$ cat src/rtl/toggle_event_receiver.sv
// toggle_event_receiver
//
// Receiving end of a toggle-encoded event link. The remote side inverts
// toggle_in once per event. This block synchronizes that level, turns every
// level change into a one-cycle strobe, and buffers the events in a
// saturating counter. The consumer drains the counter one event per
// valid/ready transfer.
//
// Parameters:
//   SYNC_STAGES    synchronizer depth on toggle_in (2 or more)
//   COUNTER_WIDTH  pending-event counter width; holds up to 2^W-1 events
//
// Ports:
//   clock          single clock for all logic
//   reset          asynchronous, active-high reset
//   toggle_in      toggle-encoded event level (may be asynchronous)
//   clear          synchronous clear of pending events and overflow
//   event_pulse    one-cycle strobe per detected toggle_in transition
//   event_valid    at least one event is pending
//   event_ready    consumer takes one event when high together with event_valid
//   pending_count  number of pending events
//   overflow       sticky; an event was dropped because the counter was full

module toggle_event_receiver #(
    parameter int SYNC_STAGES   = 2,
    parameter int COUNTER_WIDTH = 4
) (
    input  logic                     clock,
    input  logic                     reset,
    input  logic                     toggle_in,
    input  logic                     clear,
    output logic                     event_pulse,
    output logic                     event_valid,
    input  logic                     event_ready,
    output logic [COUNTER_WIDTH-1:0] pending_count,
    output logic                     overflow
);

    localparam logic [COUNTER_WIDTH-1:0] COUNT_MAX = '1;
    localparam logic [COUNTER_WIDTH-1:0] COUNT_ONE = COUNTER_WIDTH'(1);

    logic [SYNC_STAGES-1:0]   sync_q;
    logic                     level_q;
    logic [COUNTER_WIDTH-1:0] count_q;
    logic                     overflow_q;

    logic inc;
    logic dec;

    // Synchronizer chain plus the level register holding the previous value
    // of the last stage. Clearing the chain to 0 matches a transmitter that
    // also resets to 0, so no spurious event appears at reset release.
    // NOTE: every register here is written with <= so all flops sample the
    // values from before the edge; blocking assignments would collapse the
    // synchronizer chain into a single stage.
    always_ff @(posedge clock or posedge reset) begin
        if (reset) begin
            sync_q  <= '0;
            level_q <= 1'b0;
        end else begin
            sync_q  <= {sync_q[SYNC_STAGES-2:0], toggle_in};
            level_q <= sync_q[SYNC_STAGES-1];
        end
    end

    // Any difference between the last stage and its delayed copy is one
    // transition of the remote toggle flop, i.e. one event.
    assign event_pulse = sync_q[SYNC_STAGES-1] ^ level_q;

    assign inc = event_pulse;
    assign dec = event_valid & event_ready;

    // Pending-event counter. clear wins over everything; a simultaneous
    // arrival and transfer cancel out, so nothing is dropped even when full.
    always_ff @(posedge clock or posedge reset) begin
        if (reset) begin
            count_q    <= '0;
            overflow_q <= 1'b0;
        end else if (clear) begin
            count_q    <= '0;
            overflow_q <= 1'b0;
        end else if (inc && !dec) begin
            if (count_q != COUNT_MAX) begin
                count_q <= count_q + COUNT_ONE;
            end else begin
                overflow_q <= 1'b1;
            end
        end else if (dec && !inc) begin
            // dec implies event_valid, so count_q is non-zero here.
            count_q <= count_q - COUNT_ONE;
        end
    end

    assign pending_count = count_q;
    assign event_valid   = (count_q != '0);
    assign overflow      = overflow_q;

endmodule

$ cat config.mk
export PLATFORM = ihp-sg13g2
export DESIGN_NAME = toggle_event_receiver
export DESIGN_NICKNAME = d
export VERILOG_FILES = /design/src/rtl/toggle_event_receiver.sv
export SDC_FILE = /design/constraint.sdc
export NUM_CORES = 1
export LEC_CHECK = 0
export ABC_AREA = 1
export BUFFER_PORTS_ARGS = -buffer_cell sg13g2_buf_2
export CAP_MARGIN = 20
export CELL_PAD_IN_SITES_DETAIL_PLACEMENT = 1
export CELL_PAD_IN_SITES_GLOBAL_PLACEMENT = 1
export CORE_AREA = 18 18 81 84
export DETAILED_ROUTE_END_ITERATION = 8
export DIE_AREA = 0 0 99 102
export PLACE_DENSITY = 0.43
export SLEW_MARGIN = 20
export SYNTH_ARGS = -nofsm -noshare
export SYNTH_HDL_FRONTEND = slang
export SYNTH_SLANG_ARGS = --single-unit
$ cat constraint.sdc
create_clock -name clock -period 1.1 [get_ports clock]
set_clock_uncertainty 0.15 [all_clocks]
set_input_delay 0 -clock clock [delete_from_list [all_inputs] [get_ports clock]]
set_output_delay 0 -clock clock [all_outputs]
set_load 0.02 [all_outputs]
* Word-level counts from Yosys, hierarchy flattened
Index checks and enable logic that the tools add are counted.
** Storage, ports and cells
- Flip-flop bits (word level) :: 8
- Output and inout bits :: 7
- Logic and storage cells :: 27
** Cells by class
- Add/subtract/negate cells :: 2
- Equality and inequality tests :: 3
- Multiplexer cells :: 7
- Bitwise operators :: 2
- Reductions and logical operators :: 9
** Operator list (count)
- 2-to-1 mux 4 bit :: 4
- adder 4 x 1 -> 4 bit, second input constant :: 1
- inequality test 4 bit, second input constant :: 1
- AND reduction 2 bit :: 2
- nonzero test 4 bit :: 1
- subtractor 4 x 1 -> 4 bit, second input constant :: 1
- 2-to-1 mux 1 bit :: 3
- inequality test 3 x 2 -> 1 bit, second input constant :: 1
- nonzero test 3 bit :: 1
- logical AND 1 bit :: 2
- logical NOT 1 bit :: 2
- inequality test 2 bit, second input constant :: 1
- nonzero test 2 bit :: 1
- bitwise AND 1 bit :: 1
- bitwise XOR 1 bit :: 1

* Depth between registers and ports, before layout
Gate-level depths: netlist of run 1.
- Depth in word-level cells :: 6
- Gate-level depth with buffers :: 10
- Gate-level depth less buffers :: 10

* Least setup slack after synthesis of run 1
Ideal clock, no wire load.
- Path type :: register to register
- Start point :: register count_q[0] (netlist: pending_count[0])
- End point :: register count_q[1] (netlist: pending_count[1])
- Setup time :: 127 ps
- Arrival time :: 989 ps
- Data required time :: 823 ps
- Path slack :: -166 ps
- Stages on the path, launching flop included :: 11
- Path buffers :: 0
- Period minus slack after synthesis :: 1266 ps
- Cells stage by stage :: dfrbpq_1 nor2_1 nand2_1 nand2_2 nand2_2 inv_2 nand2_2 and2_2 nor2_2 nand3_1 o21ai_1
** Between the ends
- Word-level cells in the longest chain between the ends :: 6
- Elaborated cells between the ends (all ways) :: 15
- Those cells by class :: 2 x add/sub; 2 x eq/ne; 4 x mux; 1 x bitwise; 6 x reduce/logical
** Ends and longest elaborated chain
- start, declared :: RTL line 44 : logic [COUNTER_WIDTH-1:0] count_q;
- start signal, assigned :: RTL line 84 : count_q <= count_q + COUNT_ONE;
- start signal, assigned :: RTL line 90 : count_q <= count_q - COUNT_ONE;
- nonzero test 4 bit * :: RTL line 95 : assign event_valid = (count_q != '0);
- via event_valid :: RTL line 33 : output logic event_valid,
- bitwise AND 1 bit * :: RTL line 71 : assign dec = event_valid & event_ready;
- logical NOT 1 bit :: RTL line 82 : end else if (inc && !dec) begin
- logical AND 1 bit :: RTL line 82
- inequality test 3 x 2 -> 1 bit (no line), or another cell as far along
- AND reduction 2 bit (no line) / 2-to-1 mux 4 bit (equally long branches)
The timed path passes the listed nets; every way through them passes the cells marked *. The select of a mux whose other input is x is not followed.
A chain may end at the register's enable or synchronous reset.

* Worst setup path after layout of run 1
- Start point :: register sync_q[1]
- End point :: register count_q[1] (netlist: pending_count[1])
** Between the ends
- Word-level cells in the longest chain between the ends :: 5
- Elaborated cells between the ends (all ways) :: 9
- Those cells by class :: 1 x eq/ne; 2 x mux; 1 x bitwise; 5 x reduce/logical
** Ends and longest elaborated chain
- start, declared :: RTL line 42 : logic [SYNC_STAGES-1:0] sync_q;
- start signal, assigned :: RTL line 61 : sync_q <= {sync_q[SYNC_STAGES-2:0], toggle_in};
- bitwise XOR 1 bit * :: RTL line 68 : assign event_pulse = sync_q[SYNC_STAGES-1] ^ level_q;
- logical NOT 1 bit :: RTL line 88 : end else if (dec && !inc) begin
- logical AND 1 bit :: RTL line 88
- nonzero test 3 bit (no line)
- AND reduction 2 bit (no line)
Every way passes the cells marked *; elsewhere a longest branch is shown, timed or not.

==> qor.csv, run 1 <==
metric,value,unit
relSlewSlack,91.0,%
via_count_of_the_first_global_routing_pass,436,
final_max_slew_viol_count,0,
synthesis.instances,55,
seq_area_frac_synth,49.5,%
failed_checks,"hold timing, setup timing",
ff_latch_area,396,sq um
clock_tree.htree_level_count,1,
pnr_worst_setup_slack,-68.2,ps
maximum_fanout_count_along_the_critical_path,5,
dr.first_iter.drc_count,20,
initial_core_util,19.7,%
worst_hold_path.num_cells,2,
cts.root.buffer_cell,sg13g2_buf_2,
die-height,102,microns
fill_cells,322,
nWellTaps,0,
min_tclk_post_route,1170,ps
preCtsSetupSlack,-131,ps
design.core.area,4010,sq um
syn2layout_area_growth,38.3,%
hpwlAfterDp,1410,microns
overflow,0,
clock_tree_from_tritoncts,done,
clkTransAtPathRegs,50,ps
yosys_warn_count,1,
synth_area_per_cell,14.4,sq um
hold_ws,-171,ps
layout-drive-gt1-share,33.7,%
die_w,99,microns
grt_util_all_layers,2.53,%
routed-via-count,423,
cp-end-kind,register,
area_post_placement,987,sq um
cellLeakagePower,176,nW
timing_worst_setup_path_type,reg2reg,
grt_first_pass_wirelength,2660,microns
ys_ff_latch,8,
multiInputGateArea,359,sq um
drv.max_cap_violation_count,0,
rr_worst_depth,9,
avgViaCountPerCell,4.75,
critPathLaunchType,register,
wirelength,1720,microns
layout_worst_path_cycle_share,106,%
floorplan.die_area,10100,sq um
rsz0062_at_grt,yes,
floorplan.io_pins,12,
postLayoutCellArea,1090,sq um
detail_route.drc_violations,0,
hold_viol,5,
hold_buffers,1,
routedWlPerCell,19.3,microns
io_buffer_count,11,
final_cells,89,
run_status,"finished, violations left",
ant_nets,0,
antenna_cells_inserted,0,
cts_made_buffers,3,
largest_net_degree_at_the_start_of_global_routing,9,
drv_fanout,0,
synthDistinctLibCells,16,
hp-class,in2reg,
grt_antenna_before_repair,0,
achievable-frequency,856,MHz
max-vdd-ir-drop,3.67,mV
final_net_count,95,
clk_latency_worst_skew_pair,150,ps
cp.arrival,1050,ps
cellPowerDensity,1000,nW/um^2
syn-cell-area,791,sq um
drt_pass_1_iters,4,
clock_sinks,8,
core.rowCount,17,
required,980,ps
cts_max_path_bufs,2,
place_congestion,0.451,
dp_cells,78,
timing_worst_slew_pin_value,225,ps
setup_viol,5,
number_of_nets_produced_by_synthesis,60,
-- power by group --
group / switching [W] / total, W / internal (W)
clock: 0.0000676 / 0.000132 / 0.0000642
combinational: 0.000272 / 0.000474 / 0.000202
sequential: 0.0000207 / 0.000491 / 0.000470
total: 0.000360 / 0.00110 / 0.000737
-- cell usage after synthesis (all sizes together) --
cell / number / area share, %
nand4: 1 / 1.4
nand2: 14 / 14
nor2b: 1 / 1.1
nand2b: 2 / 2.3
nand3: 4 / 4.6
inv: 9 / 6.4
o21ai: 3 / 3.4
xor2: 3 / 5.5
dfrbpq: 8 / 50
a21oi: 3 / 4.1
nor2: 6 / 6.0
and2: 1 / 1.4
-- layer usage --
metal   wire [microns]  up-vias  GRT usage (%)
Metal2            1020      173           7.05
Metal1               -      243              -
Metal4              48        0              0
Metal3             649        7           3.46
Metal5               0        -              0
-- stage by stage --
stage	util, %	power, W	setup TNS, ps	hold WS (ps)
finish	27.3	0.00110	-233	-171
global route	27.3	0.00118	-666	-187
floorplan	-	0.000769	-417	-118
global placement	24.6	0.000948	-462	-58.1
detailed placement	24.6	0.000953	-474	-58.2
CTS	26.7	0.00110	-262	-177
-- layout by cell type, fill, tap and decap left out --
master / count
sg13g2_nand3_1: 4
sg13g2_a21oi_1: 2
sg13g2_nor2_2: 3
sg13g2_inv_2: 1
sg13g2_buf_1: 15
sg13g2_nand2_2: 4
sg13g2_a21oi_2: 1
sg13g2_and2_2: 1
sg13g2_dfrbpq_1: 6
sg13g2_xor2_1: 3
sg13g2_nor2_1: 3
sg13g2_nand2_1: 10
sg13g2_buf_2: 18
sg13g2_inv_1: 8
sg13g2_nand2b_1: 2
sg13g2_dlygate4sd3_1: 1
sg13g2_o21ai_1: 3
sg13g2_dfrbpq_2: 2
sg13g2_nor2b_1: 1
sg13g2_nand4_1: 1
-- registers in the layout, indices dropped and copies added (netlist names) --
| signal | flops |
|---|---|
| level_q | 1 |
| overflow | 1 |
| pending_count | 4 |
| sync_q | 2 |
-- layout make-up --
type	instances	share of cell area (%)
clock buffer	4	3.15
inverter	9	4.64
multi-input combinational	38	32.8
sequential	8	36.2
timing repair buffer	30	23.2
-- what timing repair did --
action	CTS	global route
endpoints found under the hold margin	6	5
pin swaps	3	2
gates cloned	0	0
setup buffers	3	3
setup endpoints to repair	4	5
resized for setup	3	1
-- kinds of logic (layout without fill, tap and decap cells) --
| group | count (synthesis) | count (layout) | share of synthesized area [%] |
|---|---|---|---|
| XOR/XNOR | 3 | 3 | 5.50 |
| buffers and inverters | 9 | 43 | 6.42 |
| AO/OA/AOI/OAI | 6 | 6 | 7.57 |
| AND/OR/NAND/NOR | 29 | 29 | 31.0 |
| flip-flops | 8 | 8 | 49.5 |
-- final timing paths --
check | from | end | slack, ps
min in group asynchronous | reset | pending_count[0] | 80
worst min-delay path | clear | overflow | -170
max in group asynchronous | reset | level_q | 700
worst max register to register | sync_q[1] | pending_count[1] | -70
worst min register to register | sync_q[0] | sync_q[1] | 50
worst max-delay path | sync_q[1] | pending_count[1] | -70
-- worst max-delay path, stage by stage, from the launching register on --
cell and delay [ps]:
sg13g2_dfrbpq_2 190, sg13g2_xor2_1 90, sg13g2_buf_2 110, sg13g2_nand2_2 90, sg13g2_inv_2 50, sg13g2_nand2_2 40, sg13g2_and2_2 90, sg13g2_nor2_2 90
sg13g2_nand3_1 90, sg13g2_o21ai_1 50
Note: power is estimated with default switching activity, not from simulation.
==> run 2: changes to the inputs <==
==> config.mk (replaced) <==
export PLATFORM = ihp-sg13g2
export DESIGN_NAME = toggle_event_receiver
export DESIGN_NICKNAME = d
export VERILOG_FILES = /design/src/rtl/toggle_event_receiver.sv
export SDC_FILE = /design/constraint.sdc
export NUM_CORES = 1
export LEC_CHECK = 0
export BUFFER_PORTS_ARGS = -buffer_cell sg13g2_buf_2
export CAP_MARGIN = 20
export CORE_AREA = 18 18 81 84
export DETAILED_ROUTE_END_ITERATION = 8
export DIE_AREA = 0 0 99 102
export PLACE_DENSITY = 0.33
export SLEW_MARGIN = 20
export SYNTH_ARGS = -nofsm -noshare
export SYNTH_HDL_FRONTEND = slang
export SYNTH_SLANG_ARGS = --single-unit
==> qor.csv, run 2 <==
metric,value,unit,change
preCtsSetupSlack,24.3,ps,+155 ps
cp.depth,4,,-5
setup_viol,0,,-5
grt_first_pass_wirelength,2630,microns,-1.1%
postLayoutCellArea,1010,sq um,-7.8%
relSlewSlack,90.8,%,-0.25 points
run_status,finished clean,,
cellPowerDensity,658,nW/um^2,-34%
layout_worst_path_cycle_share,96.0,%,-10 points
yosys_warn_count,1,,unchanged
routed-via-count,391,,-7.6%
critical-path-top-delay-family,multiplexers,,
drt_pass_1_iters,4,,unchanged
via_count_of_the_first_global_routing_pass,400,,-8.3%
synth_most_common_cell,sg13g2_dfrbpq_1,,
grt_antenna_before_repair,0,,unchanged
path_common_cell,sg13g2_mux2_1,,
io_buffer_count,11,,unchanged
critical-path-max-stage-delay,240,ps,+50 ps
hp-class,reg2reg,,
clk_latency_worst_skew_pair,160,ps,about the same
number_of_nets_produced_by_synthesis,48,,-20%
overflow,0,,unchanged
total_power,0.000664,W,-39%
synthDistinctLibCells,22,,+6
floorplan.io_pins,12,,unchanged
drv_fanout,0,,unchanged
clock_tree_from_tritoncts,done,,
global_route.usage.metal4,0,%,unchanged
rsz0062_at_grt,no,,
final_net_count,74,,-22%
clock_sinks,8,,unchanged
dominantRegCellSynth,sg13g2_dfrbpq_1,,
max-vdd-ir-drop,3.02,mV,-18%
routedLengthmetal2,863,microns,-15%
detailroute.wirelength.metal3,714,microns,+10%
global_route.usage.metal3,3.68,%,+0.22 points
postCtsResizedCells,0,,-3
pnr_worst_setup_slack,44.3,ps,+112 ps
syn2layout_area_growth,34.3,%,
hold_viol,0,,-5
drv.max_cap_violation_count,0,,unchanged
hpwlAfterDp,1310,microns,-6.8%
worstPathBufferInverterCount,0,,-2
synth_area_per_cell,17.5,sq um,+21%
design.core.area,4010,sq um,unchanged
path_cells,or4_1 > nand2_1 > mux2_1 > mux2_1,,
timing_worst_setup_path_type,reg2reg,,
fill_cells,293,,-9.0%
layout-drive-gt1-share,30.9,%,-2.8 points
wirelength,1580,microns,-8.1%
dr.first_iter.drc_count,11,,-45%
seq_area_frac_synth,52.2,%,+2.6 points
timing_worst_slew_pin_value,232,ps,+6.16 ps
cp.arrival,950,ps,-100 ps
largest_net_degree_at_the_start_of_global_routing,9,,unchanged
antenna_cells_inserted,0,,unchanged
detail_route.drc_violations,0,,unchanged
clock_tree.htree_level_count,1,,unchanged
cellLeakagePower,189,nW,+7.8%
synth_largest_type_area_fraction,52.2,%,+2.6 points
routed-wl-metal4,0,microns,-100%
critPathLaunchType,register,,
busiest_layer,Metal2,,
synth_area_leaders,"sg13g2_dfrbpq_1 (52%), sg13g2_mux2_1 (4.8%), sg13g2_nand2_1 (4.8%)",,
grt_util_all_layers,2.45,%,-0.083 points
worst_hold_path.num_cells,0,,-2
die-height,102,microns,unchanged
ant_nets,0,,unchanged
core.rowCount,17,,unchanged
area_post_placement,902,sq um,-8.6%
mostFrequentLayoutCell,sg13g2_buf_2,,
layout_common_cells,"sg13g2_buf_2 (14), sg13g2_buf_1 (7), sg13g2_nor2_1 (5), sg13g2_nand2_1 (5)",,
ys_top_cells_by_count,"sg13g2_dfrbpq_1 (8), sg13g2_nand2_1 (5), sg13g2_nor2_1 (5), sg13g2_nor3_1 (4)",,
place_congestion,0.475,,+5.4%
required,1000,ps,+20 ps
flip_flop_count_of_the_largest_register_all_copies_and_words_added,4,,unchanged
globalRoutemetal2Util,6.39,%,-0.66 points
maximum_fanout_count_along_the_critical_path,3,,-2
avgViaCountPerCell,5.75,,+21%
min_tclk_post_route,1060,ps,-112 ps
cp_slowest_cell,sg13g2_or4_1,,
cts.root.buffer_cell,sg13g2_buf_2,,
cts_max_path_bufs,2,,unchanged
die_w,99,microns,unchanged
cts_made_buffers,3,,unchanged
cp-end-kind,register,,
yosys.area.top_type,sg13g2_dfrbpq_1,,
totalNegativeSetupSlack,0,ps,+233 ps
synthesis.instances,43,,-22%
final_max_slew_viol_count,0,,unchanged
nWellTaps,0,,unchanged
floorplan.die_area,10100,sq um,unchanged
routedWlPerCell,23.2,microns,+20%
syn-cell-area,751,sq um,-5.0%
initial_core_util,18.7,%,-1.0 points
rr_worst_depth,4,,-5
clkTransAtPathRegs,60,ps,about the same
ys_ff_latch,8,,unchanged
achievable-frequency,947,MHz,+11%
run 2: layout make-up:
class	instances	area, sq um	area share (%)
clock buffers	4	34.5	3.42
inverters	2	12.7	1.26
flip-flops and latches	8	399	39.6
multi-input cells	33	347	34.4
repair buffers	21	216	21.4
run 2: path summary, 6_finish.rpt:
check,slack (ps),start,end
setup / recovery,40,pending_count[2],pending_count[0]
hold / removal,50,sync_q[0],sync_q[1]
setup reg to reg,40,pending_count[2],pending_count[0]
hold reg to reg,50,sync_q[0],sync_q[1]
max in group asynchronous,690,reset,level_q
min in group asynchronous,80,reset,pending_count[0]
run 2: worst register-to-register path, stage delays in order, from the launching register on:
cell             delay, ps
sg13g2_dfrbpq_2        210
sg13g2_or4_1           240
sg13g2_nand2_1          50
sg13g2_mux2_1          170
sg13g2_mux2_1          130
run 2: cell families after synthesis:
group	share of synthesized area, %
and+or+nand+nor	31.9
DFF	52.2
AOI/OAI and AO/OA	7.48
muxes	4.83
buffers and inverters	1.69
xor gates and xnor gates	1.93
run 2: timing repair:
item / 4_1_cts / 5_1_grt
hold endpoints to repair: 6 / 0
hold buffers: 3 / 0
pin swaps: 1 / 1
endpoints found under the setup margin: 1 / 5
setup buffers: 0 / 1
run 2: routing by layer:
metal,share of wire [%],up-vias
Metal5,0,-
Metal4,0,0
Metal3,45,0
Metal2,55,180
Metal1,-,211
run 2: stage by stage:
stage	hold WS [ps]	cells	util, %
3_5_place_dp	-58.3	60	22.5
5_1_grt	56.6	68	25.2
6_report	49.8	68	25.2
4_1_cts	52.4	67	24.6
2_1_floorplan	-118	43	-
3_3_place_gp	-58.7	60	22.5
run 2: power by group:
group	internal, W	total [W]	switching, W
Clock	0.0000643	0.000136	0.0000720
Sequential	0.000407	0.000416	0.00000924
Combinational	0.0000555	0.000111	0.0000560
Total	0.000527	0.000664	0.000137
==> run 3: changes to the inputs <==
--- a/config.mk
+++ b/config.mk
@@ -5,12 +5,13 @@
 export SDC_FILE = /design/constraint.sdc
 export NUM_CORES = 1
 export LEC_CHECK = 0
+export ABC_AREA = 1
 export BUFFER_PORTS_ARGS = -buffer_cell sg13g2_buf_2
 export CAP_MARGIN = 20
 export CORE_AREA = 18 18 81 84
 export DETAILED_ROUTE_END_ITERATION = 8
 export DIE_AREA = 0 0 99 102
-export PLACE_DENSITY = 0.33
+export PLACE_DENSITY = 0.34
 export SLEW_MARGIN = 20
 export SYNTH_ARGS = -nofsm -noshare
 export SYNTH_HDL_FRONTEND = slang
==> qor.csv, run 3 (synthesis results as in run 1) <==
metric,value,unit,change
overflow,0,,unchanged
routed-via-count,423,,+8.2%
relSlewSlack,91.0,%,+0.23 points
final_net_count,97,,+31%
floorplan.io_pins,12,,unchanged
timing_worst_slew_pin_value,226,ps,-5.79 ps
largest_net_degree_at_the_start_of_global_routing,9,,unchanged
pnr_worst_setup_slack,-67.8,ps,-112 ps
design.core.area,4010,sq um,unchanged
run_status,"finished, violations left",,
wirelength,1610,microns,+1.8%
worstPathBufferInverterCount,5,,+5
grt_antenna_before_repair,0,,unchanged
detailroute.wirelength.metal3,610,microns,-15%
flip_flop_count_of_the_largest_register_all_copies_and_words_added,4,,unchanged
hp-class,reg2reg,,
drt_pass_1_iters,2,,-2
clock_sinks,8,,unchanged
drv.max_cap_violation_count,0,,unchanged
grt_first_pass_wirelength,2670,microns,+1.6%
rsz0062_at_grt,yes,,
initial_core_util,19.7,%,+1.0 points
min_tclk_post_route,1170,ps,+112 ps
clk_latency_worst_skew_pair,160,ps,about the same
layout-drive-gt1-share,40.7,%,+9.8 points
routed-wl-metal4,5,microns,+5 microns
failed_checks,setup timing,,
clock_tree.htree_level_count,1,,unchanged
floorplan.die_area,10100,sq um,unchanged
dp_cells,78,,+30%
hpwlAfterDp,1250,microns,-4.2%
mostFrequentLayoutCell,sg13g2_buf_2,,
die_w,99,microns,unchanged
critical-path-max-stage-delay,210,ps,-30 ps
cts_made_buffers,3,,unchanged
routedLengthmetal2,990,microns,+15%
netSwitchingFraction,32.8,%,+12 points
clock_tree_from_tritoncts,done,,
cp.arrival,1060,ps,+110 ps
path_common_cell,sg13g2_buf_1,,
final_cells,91,,+34%
intPower,0.000757,W,+44%
io_buffer_count,11,,unchanged
place_congestion,0.436,,-8.4%
critical-path-top-delay-family,buffers and inverters,,
core.rowCount,17,,unchanged
seq_power_share,44.2,%,-19 points
cts.root.buffer_cell,sg13g2_buf_2,,
layout_worst_path_cycle_share,106,%,+10 points
fill_cells,291,,-0.68%
preCtsSetupSlack,-117,ps,-142 ps
total_power,0.00113,W,+70%
avgViaCountPerCell,4.65,,-19%
cp_slowest_cell,sg13g2_dfrbpq_2,,
hold_viol,0,,unchanged
clkTransAtPathRegs,60,ps,about the same
antenna_cells_inserted,0,,unchanged
ant_nets,0,,unchanged
setup_viol,5,,+5
max-vdd-ir-drop,4.59,mV,+52%
cellLeakagePower,182,nW,-3.8%
required,990,ps,about the same
nWellTaps,0,,unchanged
switching_power,0.000370,W,+170%
cts_max_path_bufs,2,,unchanged
dr.first_iter.drc_count,6,,-5
cellPowerDensity,992,nW/um^2,+51%
die-height,102,microns,unchanged
cp-end-kind,register,,
layout_common_cells,"sg13g2_buf_2 (19), sg13g2_buf_1 (15), sg13g2_inv_1 (7), sg13g2_nand2_2 (7), sg13g2_nand2_1 (7)",,
final_max_slew_viol_count,0,,unchanged
grt_util_all_layers,2.50,%,+0.052 points
clock_power_share,12.0,%,-8.6 points
routedWlPerCell,17.6,microns,-24%
syn2layout_area_growth,43.6,%,
detail_route.drc_violations,0,,unchanged
critPathLaunchType,register,,
via_count_of_the_first_global_routing_pass,458,,+14%
comb_power_share,43.8,%,+27 points
drv_fanout,0,,unchanged
achievable-frequency,856,MHz,-9.6%
maximum_fanout_count_along_the_critical_path,3,,unchanged
totalNegativeSetupSlack,-237,ps,-237 ps
path_cells,buf_2 > nand4_1 > buf_1 > buf_1 > buf_1 > buf_1 > nand2b_1 > a21oi_1,,
timing_worst_setup_path_type,reg2reg,,
dr.max_layer_used,Metal4,,
[run 3: cell types whose count changed in the layout (fill, tap and decap cells not counted), moves of 3 or more]
cell	change
sg13g2_xor2_1	+3
sg13g2_nand2_2	+7
sg13g2_buf_1	+8
sg13g2_inv_1	+6
sg13g2_nor3_1	-4
sg13g2_buf_2	+5
sg13g2_nand3_1	+4
sg13g2_nor2_2	+3
[run 3: final cells by class]
cell class	instances	area, sq um	area share, %
Multi-Input combinational cell	38	370	32.6
Clock buffer	4	34.5	3.04
Sequential cell	8	399	35.1
Timing Repair Buffer	32	279	24.6
Inverter	9	52.6	4.63
[run 3: path summary, 6_finish.rpt]
check                                      start               end  slack [ps]  depth (start not counted)
worst max-delay path            pending_count[1]          overflow         -70                          8
worst min-delay path                   sync_q[0]         sync_q[1]          50                          0
worst max register to register  pending_count[1]          overflow         -70                          8
worst min register to register         sync_q[0]         sync_q[1]          50                          0
max in group asynchronous                  reset  pending_count[3]         690                          2
min in group asynchronous                  reset  pending_count[2]          80                          2
[run 3: layer usage]
metal / track usage, % / vias up
Metal3: 3.72 / 2
Metal1: - / 249
Metal4: 0 / 0
Metal2: 6.58 / 172
Metal5: 0 / -
[run 3: what timing repair did]
item | CTS | global route
setup buffers | 5 | 2
pin swaps | 5 | 5
endpoints found under the setup margin | 4 | 5
resized for setup | 8 | 3
hold endpoints to repair | 6 | 5
hold buffers | 1 | 1
cloned | 0 | 0
[run 3: power groups by stage]
stage	registers, W	logic, W	clock network (W)
global placement	0.000492	0.000459	0
CTS	0.000495	0.000493	0.000139
finish	0.000498	0.000494	0.000135
floorplan	0.000541	0.000227	0
global route	0.000501	0.000562	0.000154
detailed placement	0.000493	0.000449	0
[run 3: per-stage QoR]
stage / hold slack (ps) / instance area [sq um] / util, %
4_1_cts: -187 / 1100 / 27.4
2_1_floorplan: -118 / 797 / -
5_1_grt: 53.9 / 1140 / 28.3
3_5_place_dp: -58.9 / 987 / 24.6
3_3_place_gp: -58.7 / 987 / 24.6
6_report: 48.9 / 1140 / 28.3
